$ cat src/rtl/fpmul_result_arbiter.sv
// ---------------------------------------------------------------------------
// fpmul_result_arbiter
//
// Purpose
//   Collects the products of the two FP32 multiplier cores (VHDL core and
//   Verilog core). Each product is captured on its core's done pulse and then
//   presented alone on res/res_rdy for HOLD_CYCLES cycles, so a polling
//   consumer sees both results one after the other.
//
//   res_rdy is one-hot: 2'b01 = VHDL result, 2'b10 = Verilog result,
//   2'b00 = nothing valid (res keeps the last value shown).
//
// Parameters
//   SIZE         result width (IEEE-754 single = 32)
//   HOLD_CYCLES  cycles each result is presented (>= 1)
//
// Ports
//   clk        in   1     rising-edge clock
//   rst        in   1     asynchronous, active-high reset
//   in_rdy     in   2     per-core enable: bit0 VHDL core, bit1 Verilog core
//   vhdl_res   in   SIZE  VHDL core product
//   vhdl_done  in   1     1-cycle pulse, vhdl_res valid
//   vl_res     in   SIZE  Verilog core product
//   vl_done    in   1     1-cycle pulse, vl_res valid
//   res        out  SIZE  presented product
//   res_rdy    out  2     one-hot source of res, 00 = idle
//   overrun    out  1     1-cycle pulse: a done hit a source whose previous
//                         result was still pending or being shown
//   mismatch   out  1     (only with FPMUL_ARB_COMPARE_EN) both sources
//                         captured in this session and their bits differ
//
// Configuration
//   FPMUL_ARB_COMPARE_EN  when defined, adds the mismatch output and the
//                         bit-exact comparison of the two captured products.
// ---------------------------------------------------------------------------
`timescale 1ns/1ps

module fpmul_result_arbiter #(
  parameter int SIZE        = 32,
  parameter int HOLD_CYCLES = 4
) (
  input  logic            clk,
  input  logic            rst,
  input  logic [1:0]      in_rdy,
  input  logic [SIZE-1:0] vhdl_res,
  input  logic            vhdl_done,
  input  logic [SIZE-1:0] vl_res,
  input  logic            vl_done,
  output logic [SIZE-1:0] res,
  output logic [1:0]      res_rdy,
  output logic            overrun
`ifdef FPMUL_ARB_COMPARE_EN
  ,
  output logic            mismatch
`endif
);

  // Dwell counter must be able to hold the value HOLD_CYCLES itself.
  localparam int CW = $clog2(HOLD_CYCLES + 1);
  localparam logic [CW-1:0] HOLD_VAL = CW'(HOLD_CYCLES);

  localparam logic [1:0] RDY_NONE = 2'b00;
  localparam logic [1:0] RDY_VHDL = 2'b01;
  localparam logic [1:0] RDY_VL   = 2'b10;

  typedef enum logic [1:0] {
    ST_IDLE      = 2'd0,
    ST_SHOW_VHDL = 2'd1,
    ST_SHOW_VL   = 2'd2
  } state_t;

  // -------------------------------------------------------------------------
  // State and registered outputs
  // -------------------------------------------------------------------------
  state_t          r_state;
  logic [CW-1:0]   r_cnt;
  logic [SIZE-1:0] r_buf_v;
  logic [SIZE-1:0] r_buf_l;
  logic            r_pend_v;
  logic            r_pend_l;
  logic [SIZE-1:0] r_res;
  logic [1:0]      r_res_rdy;
  logic            r_overrun;

  // -------------------------------------------------------------------------
  // Per-edge decode
  // -------------------------------------------------------------------------
  logic            w_abort;     // both cores disabled: drop everything
  logic            w_cap_v;     // VHDL product accepted on this edge
  logic            w_cap_l;     // Verilog product accepted on this edge
  logic [SIZE-1:0] w_buf_v_nx;  // VHDL buffer as it will be after this edge
  logic [SIZE-1:0] w_buf_l_nx;  // Verilog buffer as it will be after this edge
  logic            w_pv;        // VHDL result waiting after this edge
  logic            w_pl;        // Verilog result waiting after this edge
  logic            w_ovr;       // a capture landed on an unconsumed result
  logic [CW-1:0]   w_cnt_inc;
  logic            w_dwell_end;

  // NOTE: every signal assigned in an always_comb gets a default at the top of
  // the block, so no path can leave it unassigned and infer a latch.
  always_comb begin
    w_abort     = (in_rdy == 2'b00);
    // A done whose enable bit is low is ignored; this also suppresses capture
    // on an abort edge since both enable bits are then low.
    w_cap_v     = vhdl_done & in_rdy[0];
    w_cap_l     = vl_done   & in_rdy[1];
    w_buf_v_nx  = w_cap_v ? vhdl_res : r_buf_v;
    w_buf_l_nx  = w_cap_l ? vl_res   : r_buf_l;
    // Dropping one enable bit discards that source's pending result.
    w_pv        = w_cap_v | (r_pend_v & in_rdy[0]);
    w_pl        = w_cap_l | (r_pend_l & in_rdy[1]);
    w_ovr       = (w_cap_v & (r_pend_v | (r_state == ST_SHOW_VHDL))) |
                  (w_cap_l & (r_pend_l | (r_state == ST_SHOW_VL)));
    w_cnt_inc   = r_cnt + CW'(1);
    w_dwell_end = (w_cnt_inc == HOLD_VAL);
  end

  // -------------------------------------------------------------------------
  // Capture buffers, pending flags and presentation FSM
  // -------------------------------------------------------------------------
  // NOTE: sequential state is written with non-blocking assignments only, so
  // every register samples the pre-edge values of its neighbours.
  // NOTE: the product buffers are plain registers and are reset with the rest
  // of the state; they are never read as stale data after reset because the
  // pending flags are cleared alongside them.
  always_ff @(posedge clk or posedge rst) begin
    if (rst) begin
      r_state   <= ST_IDLE;
      r_cnt     <= '0;
      r_buf_v   <= '0;
      r_buf_l   <= '0;
      r_pend_v  <= 1'b0;
      r_pend_l  <= 1'b0;
      r_res     <= '0;
      r_res_rdy <= RDY_NONE;
      r_overrun <= 1'b0;
    end else begin
      r_overrun <= w_ovr;
      if (w_cap_v) r_buf_v <= vhdl_res;
      if (w_cap_l) r_buf_l <= vl_res;

      // Default: pending flags follow capture/enable; a state entry below
      // overrides the flag of the source it starts showing.
      r_pend_v <= w_pv;
      r_pend_l <= w_pl;

      if (w_abort) begin
        r_state   <= ST_IDLE;
        r_cnt     <= '0;
        r_res_rdy <= RDY_NONE;
        r_pend_v  <= 1'b0;
        r_pend_l  <= 1'b0;
      end else begin
        unique case (r_state)
          // Bypass: a done sampled on this edge is presented right after it.
          // VHDL wins when both are available.
          ST_IDLE: begin
            if (w_pv) begin
              r_state   <= ST_SHOW_VHDL;
              r_cnt     <= '0;
              r_res     <= w_buf_v_nx;
              r_res_rdy <= RDY_VHDL;
              r_pend_v  <= 1'b0;
            end else if (w_pl) begin
              r_state   <= ST_SHOW_VL;
              r_cnt     <= '0;
              r_res     <= w_buf_l_nx;
              r_res_rdy <= RDY_VL;
              r_pend_l  <= 1'b0;
            end
          end

          // A dwell ends when the count reaches HOLD_CYCLES or when the
          // source's enable bit is dropped. The other source is then shown
          // without an idle gap if it has something waiting.
          ST_SHOW_VHDL: begin
            if (w_dwell_end || !in_rdy[0]) begin
              if (w_pl) begin
                r_state   <= ST_SHOW_VL;
                r_cnt     <= '0;
                r_res     <= w_buf_l_nx;
                r_res_rdy <= RDY_VL;
                r_pend_l  <= 1'b0;
              end else begin
                r_state   <= ST_IDLE;
                r_cnt     <= '0;
                r_res_rdy <= RDY_NONE;
              end
            end else begin
              r_cnt <= w_cnt_inc;
            end
          end

          ST_SHOW_VL: begin
            if (w_dwell_end || !in_rdy[1]) begin
              if (w_pv) begin
                r_state   <= ST_SHOW_VHDL;
                r_cnt     <= '0;
                r_res     <= w_buf_v_nx;
                r_res_rdy <= RDY_VHDL;
                r_pend_v  <= 1'b0;
              end else begin
                r_state   <= ST_IDLE;
                r_cnt     <= '0;
                r_res_rdy <= RDY_NONE;
              end
            end else begin
              r_cnt <= w_cnt_inc;
            end
          end

          default: begin
            r_state   <= ST_IDLE;
            r_cnt     <= '0;
            r_res_rdy <= RDY_NONE;
          end
        endcase
      end
    end
  end

  assign res     = r_res;
  assign res_rdy = r_res_rdy;
  assign overrun = r_overrun;

`ifdef FPMUL_ARB_COMPARE_EN
  // -------------------------------------------------------------------------
  // Optional cross-check of the two products
  // -------------------------------------------------------------------------
  // A "session" starts after an idle cycle with nothing pending. Once both
  // sources have been captured within the session, mismatch reports whether
  // their bit patterns differ; it is re-evaluated on every capture and
  // cleared by an abort.
  logic r_got_v;
  logic r_got_l;
  logic r_mismatch;
  logic w_got_v_nx;
  logic w_got_l_nx;

  always_comb begin
    w_got_v_nx = r_got_v | w_cap_v;
    w_got_l_nx = r_got_l | w_cap_l;
  end

  always_ff @(posedge clk or posedge rst) begin
    if (rst) begin
      r_got_v    <= 1'b0;
      r_got_l    <= 1'b0;
      r_mismatch <= 1'b0;
    end else if (w_abort) begin
      r_got_v    <= 1'b0;
      r_got_l    <= 1'b0;
      r_mismatch <= 1'b0;
    end else if (w_cap_v || w_cap_l) begin
      r_got_v    <= w_got_v_nx;
      r_got_l    <= w_got_l_nx;
      r_mismatch <= w_got_v_nx & w_got_l_nx & (w_buf_v_nx != w_buf_l_nx);
    end else if (r_state == ST_IDLE && !r_pend_v && !r_pend_l) begin
      r_got_v <= 1'b0;
      r_got_l <= 1'b0;
    end
  end

  assign mismatch = r_mismatch;
`endif

endmodule

$ cat config.mk
export PLATFORM = asap7
export DESIGN_NAME = fpmul_result_arbiter
export DESIGN_NICKNAME = d
export VERILOG_FILES = /design/src/rtl/fpmul_result_arbiter.sv
export SDC_FILE = /design/constraint.sdc
export NUM_CORES = 1
export LEC_CHECK = 0
export BUFFER_PORTS_ARGS = -buffer_cell BUFx2_ASAP7_75t_R
export CORE_UTILIZATION = 55
export CORNER = BC
export DETAILED_ROUTE_END_ITERATION = 8
export PLACE_DENSITY = 0.79
export RECOVER_POWER = 25
export SLEW_MARGIN = 20
export SYNTH_ARGS = -nofsm -noshare
export SYNTH_HDL_FRONTEND = slang
export SYNTH_SLANG_ARGS = --single-unit
$ cat constraint.sdc
# times in ps, capacitances in fF
create_clock -name clk -period 230 [get_ports clk]
set_input_delay 23 -clock clk [delete_from_list [all_inputs] [get_ports clk]]
set_output_delay 23 -clock clk [all_outputs]
set_load 1 [all_outputs]
# Word level (Yosys, flattened, before mapping)
# Index checks and enable logic that the tools add are counted.
# word_totals
output_inout_bits	35
rom_bits	0
mem_bits_rw	0
n_memories	0
input_bits	70
latchBits	0
register_bits	104
# classes
n_mux	29
eq_ne	9
n_lt_le_gt_ge	0
mul	0
n_reduce_logical	9
add_sub_neg	1
bitwise	12
div	0
shifts	0
# op_table
op	count
two-way mux 32 bit	7
one-hot mux 32 bit (3 select lines)	1
two-way mux 3 bit	5
two-way mux 2 bit	6
one-hot mux 3 bit (3 select lines)	1
AND 1 bit	6
two-way mux 1 bit	6
!= test 3 x 2 -> 1 bit (second input constant)	2
one-hot mux 2 bit (3 select lines)	1
bitwise OR 1 bit	5
AND reduction 5 bit	1
zero test 2 bit	2
!= test 2 x 1 -> 1 bit (second input constant)	2
!= test 4 bit (second input constant)	1
one-hot mux 1 bit (2 select lines)	2
adder 3 x 1 -> 3 bit (second input constant)	1
equality test 3 bit (second input constant)	1
AND reduction 3 bit	1
nonzero test 3 bit	1
equality test 2 x 1 -> 1 bit (second input constant)	1
equality test 2 bit (second input constant)	1
zero test 1 bit	2
logical OR 1 bit	2
!= test 2 bit (second input constant)	1
inverter 1 bit	1

# Logic depth before layout (Yosys ltp)
# Gate-level depths: netlist of the first run.
# depth
word_depth	6
ltp_mapped	7

# Worst setup path before layout of the first run
# OpenSTA, ideal clock, no wires.
# synth_path
path_kind	reg2reg
start	register, netlist name res_rdy[0]
end	register r_res[12] (netlist: res[12])
required_ps	214.9
n_path_buf	2
setup_time_ps	15.1
arrival_ps	164.0
stages_incl_launch_ff	8
path_slack_ps	50.9
cell_sequence	DFFASRHQNx1 -> BUFx6f -> INVx4 -> AOI221x1 -> BUFx3 -> OR4x1 -> AND4x1 -> AOI21x1
# synth_lines
element	line	source
end signal, assigned	161	r_res <= w_buf_v_nx;
end signal, assigned	167	r_res <= w_buf_l_nx;
end signal, assigned	181	r_res <= w_buf_l_nx;
end, declared	81	logic [SIZE-1:0] r_res;

==> impl_metrics.ini, run 1 <==
[floorplanning]
coreArea_um2 = 142.4
fp-row-count = 44
design.die.area_um2 = 197.0
die_w_um = 14.03
start_util = 0.5593
pin_count = 105
die_h_um = 14.03

[synthesis]
syn_area_um2 = 79.65
ys_ff_latch = 104
ys_types = 27
synth_area_leaders = DFFASRHQNx1, AOI21x1, AO221x1, INVx1, OA21x2
synth_area_per_cell_um2 = 0.1433
async_reset_ff_frac = 1.000
synth_top_cell_area_share = 0.4950
synthFlopType = DFFASRHQNx1
yosys.area.top_type = DFFASRHQNx1
yosysWarnings = 1
netlist_instances = 556
yosysSeqAreaShare = 0.4950

[grt]
grt_usage = 0.1138
grt_pass1_wl_um = 2877
grt_max_degree = 41
grt_overflow = 0
first_global_vias = 6074

[drt]
first_iter_violations = 233
avgRoutedWirePerCell_um = 1.880
wl_m2_um = 562
ant_nets = 0
firstDrtPassIters = 4
post_drt_via_cell_ratio = 6.904
drc = 0
drt_wl_total_um = 1767
vias = 6490
wl_m4_um = 227
m3_length_um = 901

[finish]
antenna_cells = 0
drive_gt1_frac = 0.3486
stdcell_area_um2 = 101.7
fin_nets = 917
areaGrowthSynthToFinish_pct = 27.62

[worst_setup_path]
critical_path.max_fanout = 32
crit_type = reg2reg
critPathRequiredTime_ps = 267
cp-start-kind = flip-flop
crit_arrival_ps = 253
worst_setup_path_end_kind = flip-flop

[placement]
portBuffers = 104
dp.final_hpwl_um = 1231
globalplace.congestion = 0.5590
placed_cell_area_um2 = 92.90

[clocking]
cts.sinks = 104
tritoncts = done
clk_latency_ps = 51
cts_setup_buffers = 0
cts.clk_slew.worst_paths_ps = 22
htreeDepth = 3
clockBufferDepth = 2
root_buffer = BUFx4
numCtsBuffers = 9

[pwr]
p_total_w = 0.002256
ir_drop_v = 0.006104
cellPowerDensity_nw_per_um2 = 22200
p_leak_nw = 44.61

[sta]
finalSetupTns_ps = 0
setup_viol = 0
fmax_ghz = 4.623
max_slew.worst_pin.slew_ps = 133.1
whs_ps = 3.546
rsz0062_at_grt = false
finClkSkew_ps = 3.689
min_period_over_period = 0.9406
slew_viol_final = 0
relSlewSlack = 0.5840
hold_viol = 0
fin_crit_ps = 216.3

[run_status]
status = finished clean

[run]
maxCapViolations = 0

[min_path]
holdCritPathClass = in2reg
[cell families after synthesis]
logic type | Yosys count | synth area share
flops | 104 | 0.4950
simple gates | 112 | 0.1358
other cells | 1 | 0.0005491
buf+inv | 154 | 0.1060
compound gates | 185 | 0.2627
[flip-flops by register name, indices dropped and copies added (netlist names)]
| name | count |
|---|---|
| res | 32 |
| r_buf_v | 32 |
| overrun | 1 |
| r_buf_l | 32 |
| res_rdy | 2 |
| r_pend_v | 1 |
| r_pend_l | 1 |
| r_cnt | 3 |
[Yosys cell counts, types with 2 or more instances]
master         n
AOI21x1       65
OAI21x1        3
AND2x2         7
OA21x2        39
INVx1        105
NAND2x1        3
OR2x2          2
OR4x1         32
AO221x1       32
DFFASRHQNx1  104
AND3x2         2
OA211x2        2
BUFx3         13
BUFx2         33
AO21x1        40
AND4x1        32
NOR2x1        32
[metrics by stage]
| step | utilization | setup WS (ps) | instances |
|---|---|---|---|
| after floorplan | - | 15.66 | 659 |
| after global placement | 0.6523 | 32.32 | 826 |
| after detailed placement | 0.6523 | 28.84 | 826 |
| after CTS | 0.7146 | 26.15 | 940 |
| after global routing | 0.7138 | 9.280 | 940 |
| final | 0.7138 | 13.67 | 940 |
[area by class of cell]
cell class	count	area, µm²
fill	705	40.77
multi-input combinational	297	31.80
tie	104	4.549
timing repair buffer	224	16.84
clock inverter	4	0.3208
tap	88	2.566
inverter	107	4.753
clock buffer	12	1.400
sequential	104	39.42
[what timing repair did]
item	4_1_cts	5_1_grt
resized for setup	0	0
hold buffers	98	0
hold endpoints to repair	81	0
[routing by layer]
metal | vias up | part of all wire | track usage
M1 | 2383 | - | -
M4 | 83 | 0.13 | 0.02622
M7 | - | 0 | 0
M3 | 543 | 0.51 | 0.2335
M6 | 0 | 0 | 0
M2 | 3481 | 0.32 | 0.2555
M5 | 0 | 0.043 | 0.04181
[worst paths after layout]
kind	startpoint	endpoint	slack [ps]	depth (start not counted)
max	res_rdy[1]$_DFFE_PP0P_	res[20]$_DFFE_PP0P_	14	5
min	in_rdy[0]	r_pend_v$_DFF_PP0_	4	3
max reg2reg	res_rdy[1]$_DFFE_PP0P_	res[20]$_DFFE_PP0P_	14	5
min reg2reg	r_buf_v[27]$_DFF_PP0_	r_buf_v[27]$_DFF_PP0_	39	1
max in group asynchronous	rst	res[30]$_DFFE_PP0P_	102	5
min in group asynchronous	rst	r_buf_v[13]$_DFF_PP0_	21	4
[critical path, stage by stage, from the launching register on]
cell and delay [ps]:
DFFASRHQNx1 64, INVx3 15, AND2x2 42, OR4x1 40
AND4x1 17, AOI21x1 9
[where the power goes]
group          internal [W]  switching (W)
clock network      0.000158       0.000228
registers          0.000847       0.000141
logic              0.000432       0.000450
[layout by cell type, fill, tap and decap left out]
cell type    instances
BUFx12               1
TIEHIx1            104
OAI21x1              3
DFFASRHQNx1        104
AO22x1               1
AO221x1             32
NOR2x1              32
AOI221x1             1
BUFx3               15
AO32x1               1
BUFx2              206
INVx4                3
AND2x2               7
AND4x1              32
BUFx4                9
OA211x2              2
OA21x2              39
AND3x2               2
BUFx6f               4
AOI21x1             65
NAND2x1              2
BUFx8                1
AND3x1               1
NAND2x2              2
INVx1              105
OR4x1               32
OR2x2                2
AO221x2              1
AO21x1              40
INVx3                3
No activity file was read; power rests on OpenSTA's default activity.
==> run 2, diff against run 1 <==
--- a/config.mk
+++ b/config.mk
@@ -6,9 +6,11 @@
 export NUM_CORES = 1
 export LEC_CHECK = 0
 export BUFFER_PORTS_ARGS = -buffer_cell BUFx2_ASAP7_75t_R
+export CORE_MARGIN = 0.75
 export CORE_UTILIZATION = 55
 export CORNER = BC
 export DETAILED_ROUTE_END_ITERATION = 8
+export HOLD_SLACK_MARGIN = 3.0
 export PLACE_DENSITY = 0.79
 export RECOVER_POWER = 25
 export SLEW_MARGIN = 20
==> constraint.sdc (replaced) <==
# times in ps, capacitances in fF
create_clock -name clk -period 240 [get_ports clk]
set_input_delay 24 -clock clk [delete_from_list [all_inputs] [get_ports clk]]
set_output_delay 24 -clock clk [all_outputs]
set_load 1 [all_outputs]
==> impl_metrics.ini, run 2 (synthesis results as in run 1) <==
[sta]
finalSetupTns_ps = 0
setup_viol = 0
min_period_over_period = 0.9153
max_slew.worst_pin.slew_ps = 147.2
rsz0062_at_grt = false
relSlewSlack = 0.5399
hold_viol = 0
fin_crit_ps = 219.7
slew_viol_final = 0
fmax_ghz = 4.552
finClkSkew_ps = 3.811

[pwr]
p_total_w = 0.002177
ir_drop_v = 0.006545
p_leak_nw = 44.79
cellPowerDensity_nw_per_um2 = 21340

[clocking]
htreeDepth = 3
numCtsBuffers = 9
root_buffer = BUFx4
cts.clk_slew.worst_paths_ps = 23
cts_setup_buffers = 0
ctsResizeCount = 0
clockBufferDepth = 2
tritoncts = done
clk_latency_ps = 51
cts.sinks = 104
ctsHoldBuffers = 100

[drt]
firstDrtPassIters = 5
ant_nets = 0
avgRoutedWirePerCell_um = 1.822
first_iter_violations = 211
drc = 0
vias = 6402
drt_wl_total_um = 1711
post_drt_via_cell_ratio = 6.818

[finish]
multi_input_area_um2 = 31.80
fillers = 729
antenna_cells = 0
areaGrowthSynthToFinish_pct = 28.10
fin_util = 0.7164
final_common_cell = BUFx2
final_cell_mix = BUFx2, INVx1, DFFASRHQNx1, TIEHIx1, AOI21x1
drive_gt1_frac = 0.3478
fin_nets = 916
regArea_um2 = 39.42

[grt]
grt_pass1_wl_um = 2778
grt_usage = 0.1191
grt_overflow = 0
first_global_vias = 5904
grt_max_degree = 43

[run_status]
status = finished clean

[min_path]
worstHoldPathCells = 5
holdCritPathClass = in2reg
hp-start = vl_res[2]
min_to = r_buf_l[2]$_DFF_PP0_

[worst_setup_path]
worst_setup_path_end_kind = flip-flop
r2r-end = res[8]$_DFFE_PP0P_
ff2ff_setup_slack_ps = 20
timing.rr.start = res_rdy[0]$_DFFE_PP0P_
crit_type = reg2reg
critPathRequiredTime_ps = 285
cp-start-kind = flip-flop
crit_arrival_ps = 265
critical_path.max_fanout = 32
reg2regPathDepth = 5

[floorplanning]
pin_count = 105
fp-row-count = 44
die_w_um = 13.53
die_h_um = 13.53
coreArea_um2 = 142.4
design.die.area_um2 = 183.2
start_util = 0.5593

[run]
maxCapViolations = 0

[placement]
globalplace.congestion = 0.5731
dp.final_hpwl_um = 1183
portBuffers = 104
run 2: area by class of cell:
cell class	count	area share
clock buffers	11	0.01358
clock inverters	5	0.006288
inverters	107	0.04658
multi-input cells	297	0.3117
flip-flops and latches	104	0.3864
well taps	88	0.02515
tie cells	104	0.04458
repair buffers	223	0.1658
run 2: metrics by stage:
stage	worst slack, ps	instance area (µm²)	std cells	hold slack (ps)
after floorplan	24.66	84.16	659	27.26
after global placement	34.04	92.82	823	38.34
after detailed placement	28.30	92.82	823	38.85
after CTS	24.25	102.1	939	6.732
after global routing	17.18	102.0	939	6.114
final	20.32	102.0	939	7.644
run 2: where the power goes:
part	internal, W	switching (W)	total [W]
Sequential	0.000811	0.000138	0.000950
Clock	0.000160	0.000228	0.000388
Combinational	0.000413	0.000427	0.000840
Total	0.00138	0.000793	0.00218
run 2: worst max-delay path, cell delays in order (launching register included):
cell and delay (ps):
DFFASRHQNx1 66, INVx4 15, AO221x2 56, AO221x1 32
AND4x1 26, AOI21x1 8
run 2: worst max path at each step:
stage                         end  cells past startpoint                    from  slack (ps)
6_report       res[8]$_DFFE_PP0P_                      5  res_rdy[0]$_DFFE_PP0P_          20
5_1_grt        res[8]$_DFFE_PP0P_                      5  res_rdy[0]$_DFFE_PP0P_          17
4_1_cts        res[8]$_DFFE_PP0P_                      5  res_rdy[0]$_DFFE_PP0P_          24
3_5_place_dp   res[8]$_DFFE_PP0P_                      5  res_rdy[0]$_DFFE_PP0P_          28
3_3_place_gp   res[6]$_DFFE_PP0P_                      5  res_rdy[0]$_DFFE_PP0P_          34
2_1_floorplan   overrun$_DFF_PP0_                      1                     rst          25
run 2: routing by layer:
layer	share of wire	vias up	GRT usage	routed length [µm]
M2	0.34	3464	0.2672	586
M7	0	-	0	0
M5	0.040	0	0.04274	69
M1	-	2381	-	-
M6	0	0	0	0
M3	0.51	478	0.2455	874
M4	0.11	79	0.02793	180
==> run 3, diff against run 2 <==
--- a/config.mk
+++ b/config.mk
@@ -7,11 +7,11 @@
 export LEC_CHECK = 0
 export BUFFER_PORTS_ARGS = -buffer_cell BUFx2_ASAP7_75t_R
 export CORE_MARGIN = 0.75
-export CORE_UTILIZATION = 55
+export CORE_UTILIZATION = 57
 export CORNER = BC
 export DETAILED_ROUTE_END_ITERATION = 8
 export HOLD_SLACK_MARGIN = 3.0
-export PLACE_DENSITY = 0.79
+export PLACE_DENSITY = 0.82
 export RECOVER_POWER = 25
 export SLEW_MARGIN = 20
 export SYNTH_ARGS = -nofsm -noshare
==> impl_metrics.ini, run 3 (synthesis results as in run 1) <==
[run_status]
status = finished clean

[pwr]
netSwitchingPower_w = 0.0007739
cellPowerDensity_nw_per_um2 = 21440
p_leak_nw = 44.70
p_clk_frac = 0.180
switching_share = 0.3551
p_int_w = 0.001405
combPwrFrac = 0.384
p_seq_frac = 0.436
ir_drop_v = 0.008132

[floorplanning]
die_h_um = 13.32
die_w_um = 13.32
coreArea_um2 = 136.7
start_util = 0.5828
fp-row-count = 43
pin_count = 105
design.die.area_um2 = 177.4

[sta]
max_slew.worst_pin.slew_ps = 184.1
rsz0062_at_grt = false
fmax_ghz = 4.640
finClkSkew_ps = 3.157
whs_ps = 8.483
min_period_over_period = 0.8980
hold_viol = 0
slew_viol_final = 0
fin_crit_ps = 215.5
relSlewSlack = 0.4247
setup_viol = 0
finalSetupTns_ps = 0

[finish]
multi_input_area_um2 = 31.80
antenna_cells = 0
stdcell_count = 936
fillers = 659
regArea_um2 = 39.42
fin_util = 0.7437
drive_gt1_frac = 0.3471
final_cell_mix = BUFx2, INVx1, DFFASRHQNx1, TIEHIx1, AOI21x1
final_common_cell = BUFx2
fin_nets = 915
areaGrowthSynthToFinish_pct = 27.60

[drt]
vias = 6435
post_drt_via_cell_ratio = 6.875
ant_nets = 0
avgRoutedWirePerCell_um = 1.834
drt_wl_total_um = 1717
drc = 0
first_iter_violations = 250
firstDrtPassIters = 4

[grt]
grt_pass1_wl_um = 2782
grt_max_degree = 45
grt_overflow = 0
grt_usage = 0.1200
first_global_vias = 6004

[worst_setup_path]
cp-start-kind = flip-flop
crit_arrival_ps = 259
worst_setup_path_end_kind = flip-flop
critPathMaxStageDelay_ps = 66
critPathTopFamily = compound AO/OA/AOI/OAI gates
crit_type = reg2reg
critPathRequiredTime_ps = 284
worstPathCellList = INVx4 -> AO221x2 -> AO221x1 -> AND4x1 -> AOI21x1
worst_path_max_delay_cell = DFFASRHQNx1
worst-path-buf-inv = 1
critical_path.max_fanout = 32

[placement]
dp.final_hpwl_um = 1191
placed_cells = 821
globalplace.congestion = 0.6231
portBuffers = 104

[clocking]
cts_setup_buffers = 0
root_buffer = BUFx4
clk_latency_ps = 49
cts.clk_slew.worst_paths_ps = 21
clockBufferDepth = 2
tritoncts = done
htreeDepth = 3
cts.sinks = 104
numCtsBuffers = 9

[run]
maxCapViolations = 0

[min_path]
holdCritPathClass = in2reg
## run 3: changes by cell type in the layout (fill, tap and decap cells not counted)
cell          before  now
CKINVDCx5p33       1    0
BUFx8              0    1
BUFx2            206  207
BUFx3             10   13
INVx3              3    1
BUFx6f             7    5
INVx4              3    2
## run 3: worst paths after layout
check | start | to | slack [ps] | depth (start not counted)
max | res_rdy[0]$_DFFE_PP0P_ | res[9]$_DFFE_PP0P_ | 24 | 5
min reg2reg | r_buf_v[21]$_DFF_PP0_ | r_buf_v[21]$_DFF_PP0_ | 39 | 1
max reg2reg | res_rdy[0]$_DFFE_PP0P_ | res[9]$_DFFE_PP0P_ | 24 | 5
max in group asynchronous | rst | res[1]$_DFFE_PP0P_ | 101 | 4
min | vl_res[26] | r_buf_l[26]$_DFF_PP0_ | 8 | 5
min in group asynchronous | rst | r_buf_v[16]$_DFF_PP0_ | 32 | 3
## run 3: worst register-to-register path, stage by stage, from the launching register on
cell         delay, ps
DFFASRHQNx1         66
INVx4               15
AO221x2             57
AO221x1             40
AND4x1              25
AOI21x1              8
## run 3: per-stage QoR
stage / worst slack [ps] / instance area (µm²) / power [W]
4_1_cts: 29.84 / 101.7 / 0.002177
6_report: 24.47 / 101.6 / 0.002179
3_3_place_gp: 36.25 / 92.64 / 0.001751
2_1_floorplan: 24.66 / 84.16 / 0.001557
3_5_place_dp: 32.73 / 92.64 / 0.001767
5_1_grt: 19.41 / 101.6 / 0.002243
## run 3: power by group through the flow
stage | combinational (W) | clock, W | sequential, W
after global routing | 0.000878 | 0.000406 | 0.000959
after detailed placement | 0.000801 | 0 | 0.000966
after CTS | 0.000837 | 0.000391 | 0.000949
after global placement | 0.000788 | 0 | 0.000963
final | 0.000838 | 0.000392 | 0.000949
after floorplan | 0.000616 | 0 | 0.000941
## run 3: layer usage
| metal | GRT usage | vias up | routed length [µm] |
|---|---|---|---|
| M1 | - | 2379 | - |
| M7 | 0 | - | 0 |
| M2 | 0.2722 | 3449 | 558 |
| M6 | 0 | 0 | 0 |
| M4 | 0.02407 | 90 | 199 |
| M5 | 0.03680 | 0 | 61 |
| M3 | 0.2547 | 517 | 898 |
## run 3: cell type report
| cell class | instances | area share |
|---|---|---|
| Clock buffer | 15 | 0.01750 |
| Clock inverter | 1 | 0.0008607 |
| Inverter | 107 | 0.04677 |
| Multi-Input combinational cell | 297 | 0.3129 |
| Sequential cell | 104 | 0.3879 |
| Tap cell | 86 | 0.02467 |
| Tie cell | 104 | 0.04476 |
| Timing Repair Buffer | 222 | 0.1647 |
## run 3: what timing repair did
action                                 4_1_cts  5_1_grt
hold buffers                                98        1
gates resized for setup                      0        0
endpoints found under the hold margin       93        1
